`src/rtl/round_div_pkg.sv`:
```
// Shared types for the round_div_pipe divide-by-2^k rounding pipeline.
package round_div_pkg;

  localparam int P_IN_WIDTH  = 8;
  localparam int P_OUT_WIDTH = 4;
  localparam int P_SHIFT_W   = 3;
  localparam int MODE_W      = 2;

  typedef enum logic [MODE_W-1:0] {
    FLOOR     = 2'd0,
    CEIL      = 2'd1,
    HALF_UP   = 2'd2,
    HALF_EVEN = 2'd3
  } rnd_mode_e;

  // Stage-1 payload: truncated quotient plus the rounding increment.
  typedef struct packed {
    logic [P_IN_WIDTH-1:0] q;
    logic                  inc;
  } s1_payload_t;

endpackage

```
`src/rtl/round_div_pipe_if.sv`:
```
// Valid/ready request and result channels of round_div_pipe.
interface round_div_pipe_if
  import round_div_pkg::*;
#(
  parameter int IN_WIDTH  = P_IN_WIDTH,
  parameter int OUT_WIDTH = P_OUT_WIDTH,
  parameter int SHIFT_W   = P_SHIFT_W
);
  logic                 in_valid;
  logic                 in_ready;
  logic [IN_WIDTH-1:0]  din;
  logic [SHIFT_W-1:0]   shift;
  logic [MODE_W-1:0]    mode;
  logic                 out_valid;
  logic                 out_ready;
  logic [OUT_WIDTH-1:0] dout;
  logic                 ovf;

  // Master is the producer/consumer side, slave is the divider.
  modport master (
    output in_valid, din, shift, mode, out_ready,
    input  in_ready, out_valid, dout, ovf
  );

  modport slave (
    input  in_valid, din, shift, mode, out_ready,
    output in_ready, out_valid, dout, ovf
  );
endinterface

```
`src/rtl/round_div_incr.sv`:
```
// Combinational quotient and rounding-increment for din / 2^shift.
module round_div_incr
  import round_div_pkg::*;
#(
  parameter int IN_WIDTH = P_IN_WIDTH,
  parameter int SHIFT_W  = P_SHIFT_W
)
(
  input  logic [IN_WIDTH-1:0] i_din,
  input  logic [SHIFT_W-1:0]  i_shift,
  input  rnd_mode_e           i_mode,
  output logic [IN_WIDTH-1:0] o_q,
  output logic                o_inc
);
  localparam logic [IN_WIDTH-1:0] L_ONE  = IN_WIDTH'(1'b1);
  localparam logic [IN_WIDTH-1:0] L_ZERO = {IN_WIDTH{1'b0}};
  localparam logic [SHIFT_W-1:0]  L_K1   = SHIFT_W'(1'b1);

  logic [IN_WIDTH-1:0] w_mask;
  logic [IN_WIDTH-1:0] w_rem;
  logic [IN_WIDTH-1:0] w_half;

  assign o_q    = i_din >> i_shift;
  assign w_mask = (L_ONE << i_shift) - L_ONE;
  assign w_rem  = i_din & w_mask;
  // Only meaningful for shift > 0; the k=0 case never looks at it.
  assign w_half = L_ONE << (i_shift - L_K1);

  // Rounding decision from the discarded remainder.
  always_comb begin
    o_inc = 1'b0;
    if (i_shift == {SHIFT_W{1'b0}}) begin
      o_inc = 1'b0;
    end else begin
      case (i_mode)
        FLOOR:     o_inc = 1'b0;
        CEIL:      o_inc = (w_rem != L_ZERO);
        HALF_UP:   o_inc = (w_rem >= w_half);
        HALF_EVEN: o_inc = (w_rem > w_half) || ((w_rem == w_half) && o_q[0]);
        default:   o_inc = 1'b0;
      endcase
    end
  end

endmodule

```
`src/rtl/round_div_pipe.sv`:
```
// Two-stage valid/ready divide-by-2^k with rounding and overflow flag.
// Define ROUND_DIV_SAT_EN to saturate dout on overflow instead of wrapping.
module round_div_pipe
  import round_div_pkg::*;
#(
  parameter int IN_WIDTH  = P_IN_WIDTH,
  parameter int OUT_WIDTH = P_OUT_WIDTH,
  parameter int SHIFT_W   = P_SHIFT_W
)
(
  input  logic            clk,
  input  logic            reset,
  round_div_pipe_if.slave bus
);
  logic                 w_s2_load;
  logic                 w_in_ready;
  logic                 w_accept;
  logic [IN_WIDTH-1:0]  w_q;
  logic                 w_inc;
  logic [IN_WIDTH:0]    w_sum;
  logic                 w_ovf;
  logic [OUT_WIDTH-1:0] w_dout;

  logic                 r_s1_valid;
  s1_payload_t          r_s1;
  logic                 r_out_valid;
  logic [OUT_WIDTH-1:0] r_dout;
  logic                 r_ovf;

  round_div_incr #(
    .IN_WIDTH (IN_WIDTH),
    .SHIFT_W  (SHIFT_W)
  ) u_incr (
    .i_din   (bus.din),
    .i_shift (bus.shift),
    .i_mode  (rnd_mode_e'(bus.mode)),
    .o_q     (w_q),
    .o_inc   (w_inc)
  );

  // Stage 2 frees whenever it is empty or its item leaves this cycle.
  assign w_s2_load  = !r_out_valid || bus.out_ready;
  assign w_in_ready = !r_s1_valid || w_s2_load;
  assign w_accept   = bus.in_valid && w_in_ready;

  assign w_sum = (IN_WIDTH+1)'(r_s1.q) + (IN_WIDTH+1)'(r_s1.inc);
  assign w_ovf = |w_sum[IN_WIDTH:OUT_WIDTH];

`ifdef ROUND_DIV_SAT_EN
  // Clamp to the largest representable value when the result overflows.
  always_comb begin
    w_dout = w_sum[OUT_WIDTH-1:0];
    if (w_ovf) begin
      w_dout = {OUT_WIDTH{1'b1}};
    end else begin
      w_dout = w_sum[OUT_WIDTH-1:0];
    end
  end
`else
  assign w_dout = w_sum[OUT_WIDTH-1:0];
`endif

  // Stage 1: capture quotient and rounding increment on accept.
  always_ff @(posedge clk or posedge reset) begin
    if (reset) begin
      r_s1_valid <= 1'b0;
      r_s1       <= {$bits(s1_payload_t){1'b0}};
    end else if (w_in_ready) begin
      r_s1_valid <= bus.in_valid;
      if (w_accept) begin
        r_s1.q   <= P_IN_WIDTH'(w_q);
        r_s1.inc <= w_inc;
      end
    end
  end

  // Stage 2: apply the increment and hold the result until consumed.
  always_ff @(posedge clk or posedge reset) begin
    if (reset) begin
      r_out_valid <= 1'b0;
      r_dout      <= {OUT_WIDTH{1'b0}};
      r_ovf       <= 1'b0;
    end else if (w_s2_load) begin
      r_out_valid <= r_s1_valid;
      if (r_s1_valid) begin
        r_dout <= w_dout;
        r_ovf  <= w_ovf;
      end
    end
  end

  assign bus.in_ready  = w_in_ready;
  assign bus.out_valid = r_out_valid;
  assign bus.dout      = r_dout;
  assign bus.ovf       = r_ovf;

endmodule
```
`src/flat_wrapper.sv`:
```
// flat-port wrapper written by rule: the top's interface ports become plain ports
module round_div_pipe_flat import round_div_pkg::*;
#(
  parameter int IN_WIDTH  = P_IN_WIDTH,
  parameter int OUT_WIDTH = P_OUT_WIDTH,
  parameter int SHIFT_W   = P_SHIFT_W
)
  (clk, reset, bus_in_valid, bus_din, bus_shift, bus_mode, bus_out_ready, bus_in_ready, bus_out_valid, bus_dout, bus_ovf);
  round_div_pipe_if #(.IN_WIDTH(IN_WIDTH), .OUT_WIDTH(OUT_WIDTH), .SHIFT_W(SHIFT_W)) bus_i ();
  input  logic clk;
  input  logic reset;
  input wire logic [$bits(bus_i.in_valid)-1:0] bus_in_valid;
  input wire logic [$bits(bus_i.din)-1:0] bus_din;
  input wire logic [$bits(bus_i.shift)-1:0] bus_shift;
  input wire logic [$bits(bus_i.mode)-1:0] bus_mode;
  input wire logic [$bits(bus_i.out_ready)-1:0] bus_out_ready;
  output wire logic [$bits(bus_i.in_ready)-1:0] bus_in_ready;
  output wire logic [$bits(bus_i.out_valid)-1:0] bus_out_valid;
  output wire logic [$bits(bus_i.dout)-1:0] bus_dout;
  output wire logic [$bits(bus_i.ovf)-1:0] bus_ovf;
  assign bus_i.in_valid = bus_in_valid;
  assign bus_i.din = bus_din;
  assign bus_i.shift = bus_shift;
  assign bus_i.mode = bus_mode;
  assign bus_i.out_ready = bus_out_ready;
  assign bus_in_ready = bus_i.in_ready;
  assign bus_out_valid = bus_i.out_valid;
  assign bus_dout = bus_i.dout;
  assign bus_ovf = bus_i.ovf;
  round_div_pipe #(.IN_WIDTH(IN_WIDTH), .OUT_WIDTH(OUT_WIDTH), .SHIFT_W(SHIFT_W)) u_core (.clk(clk), .reset(reset), .bus(bus_i));
endmodule
```
`config.mk`:
```
export PLATFORM = ihp-sg13g2
export DESIGN_NAME = round_div_pipe_flat
export DESIGN_NICKNAME = d
export VERILOG_FILES = /design/src/rtl/round_div_pkg.sv /design/src/rtl/round_div_pipe_if.sv /design/src/rtl/round_div_incr.sv /design/src/rtl/round_div_pipe.sv /design/src/flat_wrapper.sv
export SDC_FILE = /design/constraint.sdc
export NUM_CORES = 1
export LEC_CHECK = 0
export CORE_AREA = 24 24 87 90
export CTS_CLUSTER_DIAMETER = 30
export CTS_CLUSTER_SIZE = 7
export DETAILED_ROUTE_END_ITERATION = 6
export DIE_AREA = 0 0 111 114
export DONT_BUFFER_PORTS = 1
export PLACE_DENSITY = 0.71
export SETUP_SLACK_MARGIN = 0.5
export SLEW_MARGIN = 15
export SYNTH_ARGS = -nofsm -noshare
export SYNTH_HDL_FRONTEND = slang
export SYNTH_HIERARCHICAL = 1
export SYNTH_SLANG_ARGS = --single-unit
export TNS_END_PERCENT = 1
```
`constraint.sdc`:
```
create_clock -name clk -period 1.9 [get_ports clk]
set_input_delay 0.475 -clock clk [delete_from_list [all_inputs] [get_ports clk]]
set_output_delay 0.475 -clock clk [all_outputs]
set_load 0.03 [all_outputs]
```
==> impl_metrics.env, run 1 <==
export IMPL_status="complete, no violations"
export IMPL_grt_ovfl_total=0
export IMPL_path_cells="inv_1 -> buf_1 -> a22oi_1 -> nand2b_1 -> or4_1 -> a21o_1 -> mux2_1"
export IMPL_taps=0
export IMPL_synth_most_common_cell="mux2_1"
export IMPL_synthDistinctLibCells=27
export IMPL_area_growth_pct=-0.775
export IMPL_die_h_um=114
export IMPL_cts_setup_buffers=0
export IMPL_rsz0062_at_grt="no"
export IMPL_numCtsBuffers=5
export IMPL_grt_pass1_wl_mm=6.01
export IMPL_synth_area_um2=2110
export IMPL_power_frac_clock=0.133
export IMPL_final_layout_size_suffix_gt1_frac=0.0448
export IMPL_yosys_register_bits=16
export IMPL_via_per_inst=7.10
export IMPL_metal3_usage=0.0654
export IMPL_grt_max_degree=25
export IMPL_crit_family="simple AND/OR/NAND/NOR gates"
export IMPL_use_metal4=0
export IMPL_critPathMaxStageDelay_ns=0.21
export IMPL_io_pins=24
export IMPL_grt_pass1_vias=888
export IMPL_drv_fanout=0
export IMPL_maxSlewHeadroom=0.916
export IMPL_place_ws_ns=0.485
export IMPL_p_leak_nw=115
export IMPL_antenna_found_initial=0
export IMPL_clk_latency_ns=0.18
export IMPL_path_buf_inv=2
export IMPL_maxCapViolations=0
export IMPL_wl_mm=3.59
export IMPL_seq_area_frac_synth=0.372
export IMPL_yosys_area_top_type="dfrbpq_1"
export IMPL_dieArea_um2=12700
export IMPL_place_congestion=0.502
export IMPL_fillers=219
export IMPL_combPwrFrac=0.158
export IMPL_start_util=0.554
export IMPL_swShare=0.226
export IMPL_ys_warn_count=5
export IMPL_power_frac_seq=0.709
export IMPL_hold_viol_final=0
export IMPL_use_metal2=0.113
export IMPL_final_nets=153
export IMPL_critPathSlowestCell="or4_1"
export IMPL_yosysTopAreaCellShare=0.372
export IMPL_diodes=0
export IMPL_setup_ws_ns=0.660
export IMPL_critPathMaxFanout=15
export IMPL_cts_resized=0
export IMPL_fin_crit_sh=0.653
export IMPL_place_area_um2=2040
export IMPL_instances_no_fill=134
export IMPL_synth_area_top_cells="dfrbpq_1, mux2_1, o21ai_1, nand2b_1, nor2_1"
export IMPL_switchingPower_uw=202
export IMPL_cts_tree="built"
export IMPL_clock_path_buffers=2
export IMPL_fin_skew_ns=0.00683
export IMPL_core_um2=3800
export IMPL_cts_sinks=16
export IMPL_ctsHoldBuffers=0
export IMPL_busiest_layer="Metal2"
export IMPL_peakVddDrop_v=0.00171
export IMPL_crit_arrival_ns=1.30
export IMPL_syn_nets=149
export IMPL_p_total_uw=894
export IMPL_holdWs_ns=0.301
export IMPL_path_class="in2reg"
export IMPL_fin_tns_setup_ns=0
export IMPL_numPortBuffers=0
export IMPL_hp_class="reg2reg"
export IMPL_slew_viol_final=0
export IMPL_dp_cells=129
export IMPL_synth_cells=132
export IMPL_start_kind="primary input"
export IMPL_dr_total_vias=952
export IMPL_grt_usage=0.0429
export IMPL_cts_htree_levels=2
export IMPL_drt_iter0_drc=97
export IMPL_max_freq_ghz=0.806
export IMPL_endpoint_kind="register"
export IMPL_syn_avg_cell_area_um2=16.0
export IMPL_path_clk_slew_ns=0.05
export IMPL_layout_min_cycle_time_ns=1.24
export IMPL_fin_util=0.550
export IMPL_wl_per_cell_um=26.8
export IMPL_num_rows=16
export IMPL_drc=0
export IMPL_required_ns=1.96
export IMPL_setup_violations=0
export IMPL_finish_instance_area_um2=2090
export IMPL_antenna_left=0
export IMPL_power_density_nw_per_um2=428
export IMPL_dr_pass1_iters=4
export IMPL_die_w_um=111
export IMPL_tightest_slew_ns=0.210
export IMPL_yosys_most_used_dff="dfrbpq_1"
export IMPL_dp_hpwl_mm=2.91
export IMPL_synth_top_cells_by_count="mux2_1, dfrbpq_1, o21ai_1"
export IMPL_clockRootBuffer="buf_2"
export IMPL_p_int_uw=692
==> cells by family after synthesis <==
logic type	share of synthesized area
flip-flops	0.372
XOR/XNOR	0.0413
buffers and inverters	0.0672
AND/OR/NAND/NOR	0.177
AO/OA/AOI/OAI	0.134
multiplexers	0.208
==> routing by layer <==
layer / routed length, um / vias up
Metal1: - / 479
Metal2: 1830 / 438
Metal3: 1610 / 35
Metal4: 150 / 0
Metal5: 0 / -
==> power by group through the flow <==
stage | clock network (mW) | registers [mW] | logic (mW)
4_1_cts | 0.124 | 0.640 | 0.142
6_report | 0.119 | 0.634 | 0.142
5_1_grt | 0.140 | 0.646 | 0.156
2_1_floorplan | 0 | 0.627 | 0.141
3_5_place_dp | 0 | 0.645 | 0.141
3_3_place_gp | 0 | 0.643 | 0.138
==> flip-flops by register name (all words and copies together) (netlist names) <==
register	count
u_core/r_s1	9
u_core/bus.ovf	1
u_core/bus.dout	4
u_core/bus.out_valid	1
u_core/r_s1_valid	1
==> area by class of cell <==
| cell class | instances | area, um^2 | area share |
|---|---|---|---|
| multi-input combinational | 100 | 1180 | 0.565 |
| timing repair buffer | 5 | 36.3 | 0.0174 |
| inverter | 8 | 43.5 | 0.0208 |
| sequential | 16 | 784 | 0.375 |
| clock buffer | 5 | 45.4 | 0.0217 |
==> worst paths after layout <==
| check | startpoint | end | slack (ns) | cells past startpoint |
|---|---|---|---|---|
| hold / removal | u_core/r_s1_valid | u_core/bus.out_valid | 0.30 | 1 |
| hold reg to reg | u_core/r_s1_valid | u_core/bus.out_valid | 0.30 | 1 |
| min in group asynchronous | reset | u_core/bus.ovf | 0.53 | 1 |
| setup / recovery | bus_shift[2] | u_core/r_s1[0] | 0.66 | 7 |
| max in group asynchronous | reset | u_core/r_s1[0] | 1.08 | 2 |
| setup reg to reg | u_core/bus.out_valid | u_core/r_s1[0] | 0.72 | 5 |
==> layout by cell type, fill, tap and decap left out, drive strengths merged <==
master  synthesis  final
a22oi           4      4
xor2            1      1
inv             8      8
a21oi           7      7
nor2b           1      1
xnor2           5      5
nand2b         10     10
buf             8     10
or2             1      1
dfrbpq         16     16
nand4           2      2
o21ai          15     15
nor2           11     11
a221oi          1      1
nor3            3      3
nand2           5      5
mux4            1      1
or4             1      1
and2            3      3
nand3b          2      2
a21o            2      2
nand3           2      2
nor4            1      1
mux2           22     22
Note: power is estimated with default switching activity, not from simulation.
==> inputs of run 2 (changes only) <==
- ABC_AREA: default -> 1
- CORE_AREA: 24 24 87 90 -> default
- CORE_MARGIN: default -> 24
- CORE_UTILIZATION: default -> 57
- DIE_AREA: 0 0 111 114 -> default
- PLACE_DENSITY: 0.71 -> 0.77
- clock period: 1.9 -> 1.1 ns (I/O delays scaled with it)
==> impl_metrics.env, run 2 <==
export IMPL_path_clk_slew_ns=0.04
export IMPL_drv_fanout=0
export IMPL_synth_area_um2=2270
export IMPL_via_per_inst=6.05
export IMPL_dp_cells=172
export IMPL_clk_latency_ns=0.18
export IMPL_endpoint_kind="output port"
export IMPL_crit_arrival_ns=0.70
export IMPL_maxCapViolations=0
export IMPL_instances_no_fill=185
export IMPL_final_common_cell="nand2_1"
export IMPL_setup_violations=0
export IMPL_syn_avg_cell_area_um2=13.3
export IMPL_required_ns=0.82
export IMPL_layout_min_cycle_time_ns=0.973
export IMPL_power_frac_clock=0.153
export IMPL_swShare=0.246
export IMPL_setup_ws_ns=0.127
export IMPL_clockRootBuffer="buf_2"
export IMPL_place_congestion=0.479
export IMPL_drc=0
export IMPL_wl_per_cell_um=22.0
export IMPL_critPathMaxFanout=4
export IMPL_syn_nets=188
export IMPL_num_rows=16
export IMPL_place_ws_ns=-0.0371
export IMPL_rsz0062_at_grt="yes"
export IMPL_start_kind="register"
export IMPL_holdCritStartpoint="bus_out_ready"
export IMPL_ctsHoldBuffers=0
export IMPL_hp_class="in2reg"
export IMPL_die_h_um=111
export IMPL_synth_area_top_cells="dfrbpq_1, nand2_1, nor2_1, nand3_1, inv_1"
export IMPL_largest_reg_flops=9
export IMPL_reg2reg_slack_ns=0.19
export IMPL_fin_crit_sh=0.885
export IMPL_antenna_left=0
export IMPL_synth_most_common_cell="nand2_1"
export IMPL_start_util=0.596
export IMPL_die_w_um=111
export IMPL_grt_max_degree=17
export IMPL_crit_family="flip-flops"
export IMPL_dr_total_vias=1119
export IMPL_power_frac_seq=0.678
export IMPL_ys_warn_count=5
export IMPL_core_um2=3800
export IMPL_seq_area_frac_synth=0.346
export IMPL_synth_cells=171
export IMPL_switchingPower_uw=388
export IMPL_numCtsBuffers=5
export IMPL_dr_pass1_iters=4
export IMPL_synth_top_cells_by_count="nand2_1, nor2_1, inv_1"
export IMPL_r2r_start="u_core/bus.out_valid"
export IMPL_drt_iter0_drc=130
export IMPL_maxSlewHeadroom=0.912
export IMPL_grt_usage=0.0474
export IMPL_critPathSlowestCell="dfrbpq_2"
export IMPL_yosys_area_top_type="dfrbpq_1"
export IMPL_cts_tree="built"
export IMPL_combPwrFrac=0.169
export IMPL_grt_pass1_wl_mm=6.48
export IMPL_antenna_found_initial=0
export IMPL_hold_depth=2
export IMPL_place_area_um2=2160
export IMPL_max_freq_ghz=1.03
export IMPL_critPathMaxStageDelay_ns=0.26
export IMPL_path_buf_inv=1
export IMPL_synthDistinctLibCells=27
export IMPL_hold_viol_final=0
export IMPL_cts_htree_levels=2
export IMPL_tightest_slew_ns=0.222
export IMPL_numPortBuffers=0
export IMPL_dp_hpwl_mm=3.30
export IMPL_dieArea_um2=12300
export IMPL_most_common_layout_cells="nand2_1, nor2_1, inv_1"
export IMPL_grt_pass1_vias=1082
export IMPL_peakVddDrop_v=0.00616
export IMPL_hold_end="u_core/bus.out_valid"
export IMPL_path_class="reg2out"
export IMPL_wl_mm=4.06
export IMPL_finish_instance_area_um2=2280
export IMPL_regMostFlops="u_core/r_s1"
export IMPL_yosysTopAreaCellShare=0.346
export IMPL_power_density_nw_per_um2=692
export IMPL_yosys_most_used_dff="dfrbpq_1"
export IMPL_yosys_register_bits=16
export IMPL_clock_path_buffers=2
export IMPL_diodes=0
export IMPL_fin_skew_ns=0.00734
export IMPL_path_cells="nand3_1 -> buf_4"
export IMPL_p_int_mw=1.19
export IMPL_grt_ovfl_total=0
export IMPL_cts_sinks=16
export IMPL_r2r_cells=5
export IMPL_status="complete, no violations"
export IMPL_p_total_mw=1.58
export IMPL_io_pins=24
export IMPL_p_leak_nw=105
export IMPL_final_nets=201
export IMPL_area_growth_pct=0.561
export IMPL_r2r_end="u_core/r_s1[7]"
export IMPL_slew_viol_final=0
export IMPL_final_layout_size_suffix_gt1_frac=0.162
export IMPL_taps=0
==> run 2: changes by cell type in the layout (fill, tap and decap cells not counted), moves of 8 or more <==
cell	previous run	this run
nand2_1	4	31
mux2_1	22	3
nor2_1	11	25
nand3_1	2	15
inv_1	8	20
o21ai_1	15	4
nand2b_1	10	1
buf_1	5	13
==> run 2: repair_timing <==
action	in CTS	in global routing
pin swaps	0	1
setup buffers	0	5
endpoints found under the setup margin	22	22
resized for setup	2	3
endpoints found under the hold margin	0	0
==> run 2: layout make-up <==
| class | instances | area (um^2) |
|---|---|---|
| clock buffer | 8 | 67.1 |
| fill | 219 | 1520 |
| inverter | 24 | 160 |
| multi-input combinational | 126 | 1180 |
| sequential | 16 | 786 |
| timing repair buffer | 11 | 87.1 |
==> run 2: layer usage <==
metal   GRT usage  wire length [um]
Metal5          0                 0
Metal4    0.00193               214
Metal3     0.0658              1610
Metal2      0.130              2240
==> run 2: power by group through the flow <==
stage	registers (mW)	logic (mW)	clock network [mW]
global route	1.09	0.300	0.272
global placement	1.08	0.244	0
finish	1.07	0.266	0.242
floorplan	1.06	0.245	0
CTS	1.08	0.258	0.248
detailed placement	1.09	0.252	0
==> run 2: cell families after synthesis <==
family          synth area share
mux                       0.0504
buf+inv                    0.139
simple gates               0.337
xor+xnor                  0.0192
compound gates             0.109
flops                      0.346
==> run 2: how the worst max path moves through the flow <==
stage                          from             end  cells after the start
2_1_floorplan         bus_out_ready  u_core/r_s1[2]                      5
3_3_place_gp           bus_shift[0]  u_core/r_s1[0]                     11
3_5_place_dp           bus_shift[0]  u_core/r_s1[0]                     11
4_1_cts        u_core/bus.out_valid    bus_in_ready                      2
5_1_grt        u_core/bus.out_valid    bus_in_ready                      2
6_report       u_core/bus.out_valid    bus_in_ready                      2
==> run 2: per-stage QoR <==
stage,setup TNS [ns],hold WS [ns],util
floorplan,-0.0110,0.270,-
finish,0,0.245,0.599
global route,0,0.230,0.599
CTS,0,0.239,0.587
detailed placement,-0.0371,0.285,0.567
global placement,-0.00479,0.280,0.567
==> inputs of run 3 (changes only) <==
- ABC_AREA: 1 -> default
- CORE_AREA: default -> 24 24 87 90
- CORE_MARGIN: 24 -> default
- CORE_UTILIZATION: 57 -> default
- DIE_AREA: default -> 0 0 111 114
- GPL_TIMING_DRIVEN: default -> 0
- PLACE_DENSITY: 0.77 -> 0.74
==> impl_metrics.env, run 3 (synthesis results as in run 1) <==
export IMPL_path_class="in2reg"
export IMPL_required_ns=1.16
export IMPL_grt_pass1_vias=973
export IMPL_num_rows=16
export IMPL_dr_pass1_iters=4
export IMPL_layout_min_cycle_time_ns=1.14
export IMPL_clockRootBuffer="buf_2"
export IMPL_cts_htree_levels=2
export IMPL_max_freq_ghz=0.879
export IMPL_die_h_um=114
export IMPL_fin_crit_sh=1.03
export IMPL_wl_metal2_mm=1.99
export IMPL_taps=0
export IMPL_critPathMaxFanout=8
export IMPL_critPathSlowestCell="mux4_1"
export IMPL_grt_usage=0.0440
export IMPL_grt_ovfl_total=0
export IMPL_wl_per_cell_um=26.5
export IMPL_place_area_um2=2190
export IMPL_cts_tree="built"
export IMPL_hold_viol_final=0
export IMPL_final_nets=165
export IMPL_setup_ws_ns=-0.0380
export IMPL_via_per_inst=6.77
export IMPL_p_leak_nw=105
export IMPL_maxSlewHeadroom=0.845
export IMPL_die_w_um=111
export IMPL_final_layout_size_suffix_gt1_frac=0.199
export IMPL_drt_iter0_drc=103
export IMPL_dr_total_vias=988
export IMPL_crit_arrival_ns=1.20
export IMPL_numPortBuffers=0
export IMPL_wl_metal3_mm=1.67
export IMPL_slew_viol_final=0
export IMPL_critPathMaxStageDelay_ns=0.29
export IMPL_path_cells="inv_1 -> buf_1 -> mux4_1 -> or4_1 -> a21o_1 -> mux2_1"
export IMPL_grt_pass1_wl_mm=6.14
export IMPL_rsz0062_at_grt="yes"
export IMPL_antenna_found_initial=0
export IMPL_diodes=0
export IMPL_drv_fanout=0
export IMPL_maxCapViolations=0
export IMPL_place_congestion=0.500
export IMPL_largest_reg_flops=9
export IMPL_clk_latency_ns=0.18
export IMPL_most_common_layout_cells="mux2_1, o21ai_1, nor2_1"
export IMPL_violations="negative setup slack"
export IMPL_regMostFlops="u_core/r_s1"
export IMPL_setup_violations=8
export IMPL_endpoint_kind="register"
export IMPL_fin_tns_setup_ns=-0.206
export IMPL_dp_hpwl_mm=3.11
export IMPL_area_growth_pct=13.7
export IMPL_peakVddDrop_v=0.00338
export IMPL_start_kind="primary input"
export IMPL_fin_skew_ns=0.00296
export IMPL_core_um2=3800
export IMPL_dieArea_um2=12700
export IMPL_path_clk_slew_ns=0.05
export IMPL_drc=0
export IMPL_numCtsBuffers=5
export IMPL_tightest_slew_ns=0.390
export IMPL_finish_instance_area_um2=2400
export IMPL_hp_class="in2reg"
export IMPL_start_util=0.554
export IMPL_grt_max_degree=9
export IMPL_io_pins=24
export IMPL_cts_setup_buffers=0
export IMPL_cts_sinks=16
export IMPL_status="complete, but fails checks"
export IMPL_power_density_nw_per_um2=686
export IMPL_final_common_cell="mux2_1"
export IMPL_fillers=192
export IMPL_metal4_length_um=205
export IMPL_wl_mm=3.87
export IMPL_clock_path_buffers=2
export IMPL_antenna_left=0
run 3: changes by cell type in the layout (fill, tap and decap cells not counted), sizes merged, moves of 9 or more:
cell    previous run  this run
inv               24         8
mux2               6        22
nand2             38         5
nand2b             1        10
nand3             15         2
nor2              31        11
o21ai              4        15
run 3: stage by stage:
stage                     std cells   util  setup slack (ns)  total power [mW]  hold slack, ns
after CTS                       146  0.628           -0.0450              1.65           0.188
after floorplan                 132      -            -0.104              1.33           0.272
after global routing            146  0.630           -0.0930              1.72           0.170
after global placement          132  0.560            -0.156              1.38           0.288
final                           146  0.630           -0.0380              1.64           0.192
after detailed placement        141  0.577            -0.415              1.40           0.299
run 3: final cells by class:
| type | count | area [um^2] | area share |
|---|---|---|---|
| buffer | 8 | 163 | 0.0682 |
| clock buffer | 5 | 45.4 | 0.0189 |
| inverter | 8 | 43.5 | 0.0182 |
| multi-input combinational | 100 | 1190 | 0.497 |
| sequential | 16 | 798 | 0.333 |
| timing repair buffer | 9 | 154 | 0.0644 |
run 3: final timing paths:
| kind | from | to | slack [ns] | cells after the start |
|---|---|---|---|---|
| worst min register to register | u_core/r_s1_valid | u_core/bus.out_valid | 0.31 | 1 |
| worst max register to register | u_core/bus.out_valid | u_core/r_s1[6] | -0.03 | 5 |
| worst min-delay path | bus_in_valid | u_core/r_s1_valid | 0.19 | 1 |
| worst max-delay path | bus_shift[2] | u_core/r_s1[0] | -0.04 | 6 |
| min in group asynchronous | reset | u_core/r_s1_valid | 0.24 | 1 |
| max in group asynchronous | reset | u_core/bus.ovf | 0.52 | 3 |
run 3: report_power, final:
group          internal [mW]  total (mW)  switching (mW)
combinational          0.199       0.323           0.124
clock                 0.0895       0.201           0.111
sequential             0.976        1.12           0.142
run 3: critical path, delay by kind of cell:
| kind | cells | cell delay (ns) |
|---|---|---|
| buffers and inverters | 2 | 0.21 |
| AND/OR/NAND/NOR | 1 | 0.20 |
| AO/OA/AOI/OAI | 1 | 0.11 |
| multiplexers | 2 | 0.40 |
run 3: routing by layer:
metal   part of all wire  global-route usage
Metal5                 0                   0
Metal4             0.053             0.00193
Metal3              0.43              0.0619
Metal2              0.51               0.121
run 3: timing repair:
| item | 4_1_cts | 5_1_grt |
|---|---|---|
| endpoints found under the setup margin | 30 | 22 |
| gates resized for setup | 28 | 2 |
| hold buffers | 0 | 0 |
| cloned | 0 | 0 |
| pin swaps | 5 | 2 |
